File: src/rtl/cpu_pkg.sv
// rtl/cpu_pkg.sv - shared fetch FSM encoding, reset PC and instruction field positions
package cpu_pkg;

    typedef enum logic [1:0] {
        ST_BOOT  = 2'd0,
        ST_FETCH = 2'd1,
        ST_HOLD  = 2'd2
    } fetch_state_e;

    localparam logic [31:0] RESET_PC_DEFAULT = 32'h0000_3000;

    localparam int OPCODE_MSB = 31;
    localparam int OPCODE_LSB = 26;
    localparam int TARGET_MSB = 25;
    localparam int TARGET_LSB = 0;
    localparam int IMM_MSB    = 15;
    localparam int IMM_LSB    = 0;

    // Word-aligned, sign-extended branch displacement from a 16-bit immediate.
    function automatic logic [31:0] branch_offset(input logic [15:0] imm16);
        return {{14{imm16[15]}}, imm16, 2'b00};
    endfunction

endpackage

File: src/rtl/npc_calc.sv
// rtl/npc_calc.sv - combinational next-PC selection from branch/jump controls
module npc_calc
    import cpu_pkg::*;
(
    input  logic [31:0] pc_plus4,
    input  logic [31:0] instr,
    input  logic [31:0] rs_data,
    input  logic        Branch,
    input  logic        Zero,
    input  logic        Jump,
    input  logic        JumpReg,
    output logic [31:0] next_pc
);

    // Opcode and the low register-target bits never steer the next PC.
    logic unused_bits;
    assign unused_bits = ^{instr[OPCODE_MSB:OPCODE_LSB], rs_data[1:0]};

    // Priority: register jump, absolute jump, taken branch, fall-through.
    always_comb begin
        next_pc = pc_plus4;
        if (JumpReg) begin
            next_pc = {rs_data[31:2], 2'b00};
        end else if (Jump) begin
            next_pc = {pc_plus4[31:28], instr[TARGET_MSB:TARGET_LSB], 2'b00};
        end else if (Branch && Zero) begin
            next_pc = pc_plus4 + branch_offset(instr[IMM_MSB:IMM_LSB]);
        end
    end

endmodule

File: src/rtl/instr_fetch.sv
// rtl/instr_fetch.sv - PC owner and handshaked instruction fetch FSM
module instr_fetch
    import cpu_pkg::*;
#(
    parameter logic [31:0] RESET_PC = RESET_PC_DEFAULT
) (
    input  logic        clk,
    input  logic        rst_n,
    output logic        imem_req,
    output logic [31:0] imem_addr,
    input  logic        imem_ready,
    input  logic [31:0] imem_rdata,
    output logic [31:0] instr,
    output logic        instr_valid,
    output logic [31:0] pc,
    output logic [31:0] pc_plus4,
    input  logic        exec_done,
    input  logic        Branch,
    input  logic        Zero,
    input  logic        Jump,
    input  logic        JumpReg,
    input  logic [31:0] rs_data,
    output logic [31:0] retired
);

    fetch_state_e state_q, state_d;
    logic [31:0]  pc_q, pc_d;
    logic [31:0]  instr_q, instr_d;
    logic [31:0]  retired_q, retired_d;
    logic [31:0]  next_pc;

    assign pc_plus4  = pc_q + 32'd4;
    assign imem_addr = pc_q;
    assign pc        = pc_q;
    assign instr     = instr_q;
    assign retired   = retired_q;

    npc_calc u_npc_calc (
        .pc_plus4 (pc_plus4),
        .instr    (instr_q),
        .rs_data  (rs_data),
        .Branch   (Branch),
        .Zero     (Zero),
        .Jump     (Jump),
        .JumpReg  (JumpReg),
        .next_pc  (next_pc)
    );

    // Fetch sequencing: request while in FETCH, hold the word until the datapath commits.
    always_comb begin
        state_d     = state_q;
        pc_d        = pc_q;
        instr_d     = instr_q;
        retired_d   = retired_q;
        imem_req    = 1'b0;
        instr_valid = 1'b0;
        case (state_q)
            ST_BOOT: begin
                state_d = ST_FETCH;
            end
            ST_FETCH: begin
                imem_req = 1'b1;
                if (imem_ready) begin
                    instr_d = imem_rdata;
                    state_d = ST_HOLD;
                end
            end
            ST_HOLD: begin
                instr_valid = 1'b1;
                if (exec_done) begin
                    pc_d      = next_pc;
                    retired_d = retired_q + 32'd1;
                    state_d   = ST_FETCH;
                end
            end
            default: begin
                state_d = ST_BOOT;
            end
        endcase
    end

    // State registers with synchronous active-low reset.
    always_ff @(posedge clk) begin
        if (!rst_n) begin
            state_q   <= ST_BOOT;
            pc_q      <= RESET_PC;
            instr_q   <= 32'h0;
            retired_q <= 32'h0;
        end else begin
            state_q   <= state_d;
            pc_q      <= pc_d;
            instr_q   <= instr_d;
            retired_q <= retired_d;
        end
    end

endmodule

File: config.mk
export PLATFORM = asap7
export DESIGN_NAME = instr_fetch
export DESIGN_NICKNAME = d
export VERILOG_FILES = /design/src/rtl/cpu_pkg.sv /design/src/rtl/npc_calc.sv /design/src/rtl/instr_fetch.sv
export SDC_FILE = /design/constraint.sdc
export NUM_CORES = 1
export LEC_CHECK = 0
export ABC_CLOCK_PERIOD_IN_PS = 390
export BUFFER_PORTS_ARGS = -buffer_cell BUFx2_ASAP7_75t_R
export CORE_UTILIZATION = 30
export CORNER = BC
export CTS_BUF_LIST = BUFx2_ASAP7_75t_R
export DETAILED_ROUTE_END_ITERATION = 16
export HOLD_SLACK_MARGIN = 2.0
export PLACE_DENSITY = 0.6
export SKIP_CTS_REPAIR_TIMING = 1
export SYNTH_ARGS = -nofsm -noshare
export SYNTH_HDL_FRONTEND = slang
export SYNTH_SLANG_ARGS = --single-unit
File: constraint.sdc
# times in ps, capacitances in fF
create_clock -name clk -period 390 [get_ports clk]
set_input_delay 39 -clock clk [delete_from_list [all_inputs] [get_ports clk]]
set_output_delay 39 -clock clk [all_outputs]
set_load 0.5 [all_outputs]
[After elaboration in Yosys (flattened, before gate mapping)]
Cells that the tools add are included.
Storage, ports and cells
  flip-flop bits (word level): 98
  input bits: 72
  output and inout port bits: 162
  logic and storage cells: 24
Cells by class
  add/subtract/negate cells: 3
  eq/ne operators: 4
  multiplexer cells: 8
  reductions and logical operators: 5
Operators with widths (count)
  $mux W32: 3
  $add A32 B1 Y32 const B: 1
  $add A32 B3 Y32 const B: 1
  $add A32 B32 Y32: 1
  $pmux W2 S3: 1
  $reduce_and A2 Y1: 3
  $mux W2: 2
  $ne A2 B2 Y1 const B: 2
  $eq A2 B1 Y1 const B: 1
  $eq A2 B2 Y1 const B: 1
  $logic_not A2 Y1: 1
  $mux W1: 2
  $logic_and A1 B1 Y1: 1

[Logic depth before layout (Yosys ltp)]
Gate-level depths: netlist of run 1.
  word-level depth: 5
  gate-level depth with buffers: 15
  depth with buffers taken out: 14

[By module]
A second synthesis of run 1 with hierarchy kept.
Unflattened totals
  cells, all modules: 998
  area, all modules: 117.908 um2
Modules (own cells, without submodules)
  instr_fetch: times used 1, cells an instance 583, area each 71.996 um2, sequential area each 28.577 um2
  npc_calc: times used 1, cells an instance 415, area each 45.912 um2, sequential area each 0.000 um2

[Least setup slack after synthesis of run 1]
OpenSTA, ideal clock, no wires.
  path kind: register -> register
  start: register retired_q[0], in the netlist retired[0]
  end: register retired_q[31], in the netlist retired[31]
  setup time: 15.0 ps
  arrival time: 418.1 ps
  data required time: 375.0 ps
  path slack: -43.2 ps
  cell stages (with the launch flop): 12
  path buffers: 0
  clock period less this slack: 433.2 ps
  path through: DFFHQNx1 OR3x1 OR5x1 OR5x1 OR5x1 OR5x1 OR5x1 OR5x1 OR4x2 OR3x2 XNOR2x1 AND2x2
On the way
  word-level cells in the longest chain between the ends: 1
RTL lines
  from (decl): RTL line instr_fetch.sv:29  | logic [31:0] retired_q, retired_d;
  from (signal assigned): RTL line instr_fetch.sv:93  | retired_q <= retired_d;
  $add A32 B1 Y32: RTL line instr_fetch.sv:72  | retired_d = retired_q + 32'd1;
No other way between the ends.
A chain may end at the register's enable or synchronous reset.

[Worst setup path in the final report of run 1]
  start: register pc_q[2], in the netlist imem_addr[2]
  end: register pc_q[19], in the netlist imem_addr[19]
On the way
  word-level cells in the longest chain between the ends: 5
RTL lines
  from (decl): RTL line instr_fetch.sv:27  | logic [31:0] pc_q, pc_d;
  from (signal assigned): RTL line instr_fetch.sv:91  | pc_q <= pc_d;
  $add A32 B3 Y32 *: RTL line instr_fetch.sv:32  | assign pc_plus4 = pc_q + 32'd4;
  $add A32 B32 Y32: RTL line npc_calc.sv:27  | next_pc = pc_plus4 + branch_offset(instr[IMM_MSB:IMM_LSB]);
  $mux W32 *: RTL line npc_calc.sv:26  | end else if (Branch && Zero) begin
  $mux W32 *: RTL line npc_calc.sv:24  | end else if (Jump) begin
  $mux W32 *: RTL line npc_calc.sv:22  | if (JumpReg) begin
Every way passes the cells marked *; elsewhere a longest branch is shown, timed or not.

==> results of run 1 <==
## kinds of logic after synthesis
kind of cell,count (synthesis)
fa+ha+maj,6
other cells,1
buf+inv,244
simple gates,381
xor+xnor,63
flops,96
compound gates,301
## flip-flops by register name, summed over array words and instances (netlist names)
signal	cells
imem_addr	30
instr	32
retired	32
state_q	2
## stage by stage
| stage | instance area (um^2) | setup WS (ps) | hold slack (ps) | utilization [%] | instances |
|---|---|---|---|---|---|
| finish | 152 | -15.6 | 9.09 | 36.8 | 1507 |
| global route | 152 | -26.3 | 1.49 | 36.8 | 1507 |
| CTS | 145 | -41.3 | -8.05 | 35.2 | 1426 |
| detailed placement | 143 | -9.57 | 48.1 | 34.7 | 1410 |
| global placement | 143 | -6.99 | 47.0 | 34.7 | 1410 |
| floorplan | 126 | -22.0 | 45.8 | - | 1097 |
## area by class of cell
type,count,share of cell area (%)
sequential,96,18.4
timing repair buffer,363,18.4
clock buffer,9,0.431
tie,6,0.172
tap,150,2.87
inverter,125,3.61
multi-input combinational,751,55.2
clock inverter,7,0.948
## cells in the final DEF (no fill, tap or decap), types with 26 or more instances in the layout
| master | instances |
|---|---|
| OA21x2 | 47 |
| OA211x2 | 66 |
| BUFx3 | 90 |
| INVx1 | 123 |
| BUFx2 | 278 |
| AND2x2 | 53 |
| OR3x1 | 61 |
| NAND2x1 | 76 |
| AO221x1 | 26 |
| DFFHQNx1 | 95 |
| AO21x1 | 76 |
| XNOR2x2 | 53 |
| AND3x1 | 49 |
| OR2x2 | 33 |
## per-layer routing
metal  share of wire [%]  track usage, %  vias to the layer above
M3                    48            17.1                      698
M2                    39            19.9                     6079
M7                     0               0                        -
M5                   4.4            2.87                        0
M1                     -               -                     4298
M4                   8.2            2.10                      160
M6                     0               0                        0
## worst max-delay path, cell delays in order (launching register included)
cell and delay (ps):
DFFHQNx2 48, BUFx3 16, XOR2x2 26, INVx2 6
FAx1 25, FAx1 39, OA211x2 31, OR4x1 29
AND4x1 18, OR5x1 38, AO211x2 25, AND2x4 17
XNOR2x2 22, NOR3x1 11, OR4x1 29, AOI221x1 11
## power groups by stage
| stage | logic [mW] | clock network [mW] | registers [mW] |
|---|---|---|---|
| floorplan | 0.181 | 0 | 0.411 |
| global placement | 0.228 | 0 | 0.418 |
| detailed placement | 0.228 | 0 | 0.418 |
| CTS | 0.229 | 0.226 | 0.405 |
| global route | 0.252 | 0.238 | 0.406 |
| finish | 0.241 | 0.221 | 0.405 |
## path summary, 6_finish.rpt
| check | startpoint | end | slack (ps) | depth (start not counted) |
|---|---|---|---|---|
| max | imem_addr[2] | imem_addr[19] | -16 | 15 |
| min | imem_rdata[22] | instr[22] | 9 | 3 |
| max reg2reg | imem_addr[2] | imem_addr[19] | -16 | 15 |
| min reg2reg | retired[3] | retired[3] | 50 | 2 |
==> impl.org, run 1 <==
** Run status
- Result of the run :: finished, violations left
- Violated checks :: setup timing

** Placed design
- After legalization and detailed placement, the total HPWL measured 2.85 mm.
- At the end of routability-driven placement, the weighted congestion stood at 0.596.
- PortBufs :: 225

** Setup path
- Nature of the critical path startpoint :: flip-flop
- Worst-path maximum fanout :: 6
- STA puts the critical path data required time at 436 ps.
- The worst setup path is captured at a flip-flop.
- The worst setup path is of the flip-flop to flip-flop kind.
- For the worst setup path, the data arrival time is 451 ps.

** Power and ir drop
- For this design the ratio of total power to cell area is 5690 mW/mm^2.
- VDD sags by at most 0.00200 V.
- Net switching is 34.1% of the power.
- Internal power :: 0.571 mW
- Registers are responsible for 46.7% of the overall power.
- Fraction of power consumed by combinational cells :: 27.8%
- The clock network accounts for 25.5% of the total power.
- After layout, the design draws a total of 0.867 mW.
- Pleak :: 109 nW
- Net load switching power :: 0.296 mW

** Global route
- Wire length of the first global-routing pass :: 5.46 mm
- Global-route usage over all layers :: 8.63%
- Entering global routing, the biggest net connects 65 pins.
- Via count of the first global-routing pass :: 9787
- Total congestion overflow :: 0

** Synth
- Flops & latches, synth :: 96
- For this run, the number of Yosys warnings is 1.
- Sequential cells were found to cover 22.3% of the synthesized design area.
- Top-count cell post-synth :: INVx1
- Avg Cell Area, Syn :: 0.115 um^2
- Share of the synthesized area in the top cell type :: 22.3%
- Post-synthesis compound-gate area fraction :: 29.1%
- Summing every instance area after synthesis gives 126 um^2.
- After synthesis, the netlist uses 39 different library cells.
- Of the total synthesized cell area, the portion taken by AND, OR, NAND and NOR gates is 28.5%.
- Among all flip-flop cells after synthesis, the most frequent one is DFFHQNx1.
- The synthesized netlist devotes 8.05% of its cell area to XOR and XNOR gates.
- Adder-cell share of the synthesized area :: 0.743%
- Dominant cell type by area after synthesis :: DFFHQNx1
- Leading cell types by count after synthesis :: 125 x INVx1, 119 x BUFx2, 96 x DFFHQNx1
- After synthesis, the cell types taking the most area are DFFHQNx1 22%, BUFx2 6.9%, XNOR2x2 6.8%.
- Fraction of registers with async set or reset after synthesis :: 0%
- After technology mapping, the gate count stands at 1092.
- After synthesis, the largest family of logic cells by area is compound AO/OA/AOI/OAI gates.

** STA
- For this run, the top clock speed supported by timing is 2.47 GHz.
- Measured slew at the worst slew-check pin :: 219 ps
- Final Worst Setup Slack :: -15.6 ps
- The max-slew violation total from the final report came to 0.
- Hold Fails Final Rpt :: 0
- On the final layout, the worst clock skew is 6.18 ps.
- Setup violations remaining at the end of the flow were counted as 8.
- Max transition margin :: 31.4%
- Unrepaired setup endpoints after global routing :: true
- For the finished layout, the period the worst path requires is 406 ps.
- Portion of the clock cycle consumed by the worst path in the final layout :: 104%
- Total negative slack for setup checks :: -76.9 ps

** Detailed routing
- Routed M4 length :: 313 um
- Average wire length per cell after detail routing :: 2.52 um
- Post-detailed-route count of antenna-violating nets :: 0
- Across all layers, the routed design uses 11235 vias.
- The detailed router finished its first iteration with 248 violations.
- Residual DRC :: 0
- The detailed router put a total of 1.48 mm of wire on M2.
- Wires add up to 3.80 mm.
- Amount of wire on M3 after detailed routing :: 1.84 mm
- Number of optimization iterations in the first detailed-route pass :: 4
- Dividing the detail-routed via count by the number of cells gives 7.46.

** Clock network
- CTS built an H-tree with a depth of 3.
- Clock sinks :: 96
- Clock transition at the registers of the reported paths :: 46 ps
- In this run, CTS created clock tree buffers numbering 9.
- Max clock buf depth :: 2
- Later-pin clock latency in the skew report :: 57 ps
- TritonCTS built the clock tree.
- Clock Root Buffer :: BUFx2

** Cells and area
- In the final layout, the share of cells above drive strength 1 is 51.1%.
- Total of fill cells in the finished design :: 2082
- Synthesis-to-finish area growth :: 21.2%
- Summing all multi-input logic gate instances after layout gives 84.0 um^2.
- At the end of the flow, the number of nets in the layout was 1426.
- Area occupied by registers :: 28.0 um^2
- Number of diodes :: 0

** Floorplanning
- Ports placed on the boundary :: 234
- The total area inside the core boundary comes to 413 um^2.
- Row generation in the floorplan step produced 75 rows.
- The die is 22.5 um wide.
- Effective utilization at floorplan :: 30.4%
- Area enclosed by the die boundary :: 505 um^2
- The floorplan step set the die height to 22.5 um.

** Worst hold path
- Class of the most critical hold timing path :: input port to flip-flop

** Flow run
- Count of max-cap constraint violations :: 0
No activity file was read; power rests on OpenSTA's default activity.
==> run 2: changes to the inputs <==
- CORE_ASPECT_RATIO: not set -> 0.5
- PLACE_DENSITY: 0.6 -> 0.63
==> impl.org, run 2 (synthesized netlist as in run 1, its figures left out) <==
** Power and ir drop
- Proportion of power drawn by the clock network :: 23.3% (was 25.5%)
- The cell area power density is 5590 mW/mm^2 (was 5690 mW/mm^2).
- The design internal power came to 0.562 mW (was 0.571 mW).
- Sw Ratio :: 32.9% (was 34.1%)
- The leakage power total came to 107 nW (was 109 nW).
- Fraction of power consumed by combinational cells :: 28.4% (was 27.8%)
- The sequential power share came to 48.3% (was 46.7%).
- The switching component of the power came to 0.275 mW (was 0.296 mW).
- Peak ir drop on the vdd network :: 0.00186 V (was 0.00200 V)

** Detailed routing
- The number of DRC markers in iteration 0 is 218 (was 248).
- Average wire length per cell after detail routing :: 2.45 um (was 2.52 um)
- Routed via count :: 11182 (was 11235)
- The post-route antenna net violation count came to 0 (unchanged).
- The number of vias per cell after detailed routing came to 7.58 (was 7.46).
- The number of design rule violations left after detail routing was 0 (unchanged).
- Final WL :: 3.61 mm (was 3.80 mm)
- Number of optimization iterations in the first detailed-route pass :: 4 (unchanged)

** Run status
- Result of the run: finished, violations left (unchanged).
- Violated checks: setup timing (unchanged).

** Setup path
- The kind of critical path is flip-flop to flip-flop (unchanged).
- Required time at the endpoint of the critical path :: 436 ps (about the same)
- The top fanout value on the critical path was 5 (was 6).
- The startpoint class of the critical path is a flip-flop (unchanged).
- Worst Setup End Kind :: flip-flop (unchanged)
- Data arrival, critical path :: 449 ps (was 451 ps)

** Global route
- The first-pass GRT wire length came to 5.21 mm (was 5.46 mm).
- The global-route total usage across every layer is 8.09% (was 8.63%).
- Total congestion overflow :: 0 (unchanged)
- Maximum number of pins on one net before global-route repair :: 66 (was 65)
- The number of global-route vias before repair was 9895 (was 9787).

** STA
- Hold Fails Final Rpt :: 0 (unchanged)
- The fmax was 2.48 GHz (was 2.47 GHz).
- The final-report setup violation count is 10 (was 8).
- The headroom to the max-slew limit is 20.8% (was 31.4%).
- Final max-slew violation count :: 0 (unchanged)
- Measured slew at the worst slew-check pin :: 254 ps (was 219 ps)
- The portion of the clock cycle consumed by the worst path in the final layout came to 103% (was 104%).
- Unrepaired setup endpoints after global routing: true (unchanged).
- Setup skew after layout :: 6.85 ps (was 6.18 ps)
- Minimum clock period after layout :: 403 ps (was 406 ps)
- Final Worst Setup Slack :: -13.0 ps (was -15.6 ps)

** Floorplanning
- Core area :: 413 um^2 (about the same)
- The number of primary I/O pins is 234 (unchanged).
- The die area is 510 um^2 (was 505 um^2).
- Vertical extent of the die :: 16.5 um (was 22.5 um)
- Die Width :: 30.9 um (was 22.5 um)
- The number of rows created at floorplan was 53 (was 75).
- The starting utilization of the core area was 30.4% (about the same).

** Cells and area
- The most common cell after layout, fill and taps aside is BUFx2 (unchanged).
- The non-filler instance count after layout came to 1475 (was 1507).
- Most frequent cells in the layout :: 274 x BUFx2, 123 x INVx1, 96 x DFFHQNx1 (was 278 x BUFx2, 123 x INVx1, 95 x DFFHQNx1)
- Post-route standard cell area excluding fillers :: 150 um^2 (was 152 um^2)
- Number of diodes :: 0 (unchanged)
- Fraction of final layout cells with drive strength greater than 1 :: 50.2% (was 51.1%)
- The number of nets in the layout came to 1411 (was 1426).
- The number of fill cells in the layout was 2085 (was 2082).
- Synthesis-to-finish area growth :: 19.2% (was 21.2%)
- Final core occ :: 36.2% (was 36.8%)

** Clock network
- Later-pin clock latency in the skew report :: 58 ps (was 57 ps)
- Clock transition at the registers of the reported paths :: 38 ps (was 46 ps)
- Clock sinks :: 96 (unchanged)
- The root buffer cell is BUFx2 (unchanged).
- CTS tree :: done (unchanged)
- The H-tree depth reported by CTS was 3 (unchanged).
- The number of clock buffers inserted by TritonCTS is 9 (unchanged).
- The largest buffer count on any clock path came to 2 (unchanged).

** Placed design
- Sum of net half-perimeters after detailed placement :: 2.74 mm (was 2.85 mm)
- Standard cell area after detailed placement :: 142 um^2 (was 143 um^2)
- The total placed cells including tap cells was 1386 (was 1410).
- Weighted congestion at the end of routability-driven global placement :: 0.589 (was 0.596)
- PortBufs :: 225 (unchanged)

** Worst hold path
- The worst min-delay path class is input port to flip-flop (unchanged).

** Flow run
- Count of max-cap constraint violations :: 0 (unchanged)
## run 2: changes by cell type in the layout (fill, tap and decap cells not counted), sizes merged
cell / delta
BUF: -14
CKINVDC: -3
INV: +2
## run 2: area by class of cell
class	instances	area, um^2	area share (%)
clock buffers	10	0.729	0.487
multi-input cells	751	83.9	56.0
inverters	125	5.50	3.67
clock inverters	6	0.539	0.360
tie cells	6	0.262	0.175
flip-flops and latches	96	28.0	18.7
repair buffers	348	27.0	18.0
well taps	133	3.88	2.59
## run 2: worst max-delay path: stages (launching register included)
cell and delay (ps):
DFFHQNx1 48, BUFx3 19, OR5x1 45, BUFx3 20, OR3x2 28, BUFx6f 17
NOR3x2 13, XNOR2x2 31, INVx1 11, AO211x2 27, NAND2x1 13, OR3x1 26
OA211x2 24, AO21x1 19, XOR2x2 24, AO221x1 20
## run 2: final timing paths
check	from	to	slack, ps	cells past startpoint
worst max-delay path	imem_addr[2]	imem_addr[30]	-13	15
worst min-delay path	rs_data[14]	imem_addr[14]	8	4
worst max register to register	imem_addr[2]	imem_addr[30]	-13	15
worst min register to register	retired[8]	retired[9]	50	2
## run 2: power groups by stage
stage / clock (mW) / combinational, mW / sequential (mW)
after floorplan: 0 / 0.181 / 0.411
after global placement: 0 / 0.227 / 0.418
after detailed placement: 0 / 0.227 / 0.418
after CTS: 0.197 / 0.227 / 0.404
after global routing: 0.208 / 0.247 / 0.405
final: 0.195 / 0.238 / 0.404
## run 2: metrics by stage
| stage | setup slack (ps) | power [mW] | TNS (ps) | hold slack [ps] |
|---|---|---|---|---|
| final | -13.0 | 0.837 | -44.1 | 8.44 |
| after global routing | -18.4 | 0.860 | -156 | 3.44 |
| after CTS | -22.7 | 0.828 | -43.0 | -4.26 |
| after detailed placement | -0.509 | 0.645 | -0.509 | 48.2 |
| after global placement | 0.306 | 0.645 | 0 | 47.5 |
| after floorplan | -22.0 | 0.592 | -38.0 | 45.8 |
## run 2: metal layers
| metal | vias to the layer above | wire (um) | part of all wire, % | track usage (%) |
|---|---|---|---|---|
| M1 | 4268 | - | - | - |
| M5 | 0 | 228 | 6.3 | 3.00 |
| M6 | 0 | 0 | 0 | 0 |
| M4 | 247 | 208 | 5.8 | 1.65 |
| M7 | - | 0 | 0 | 0 |
| M3 | 637 | 1890 | 52 | 18.1 |
| M2 | 6030 | 1290 | 36 | 16.4 |
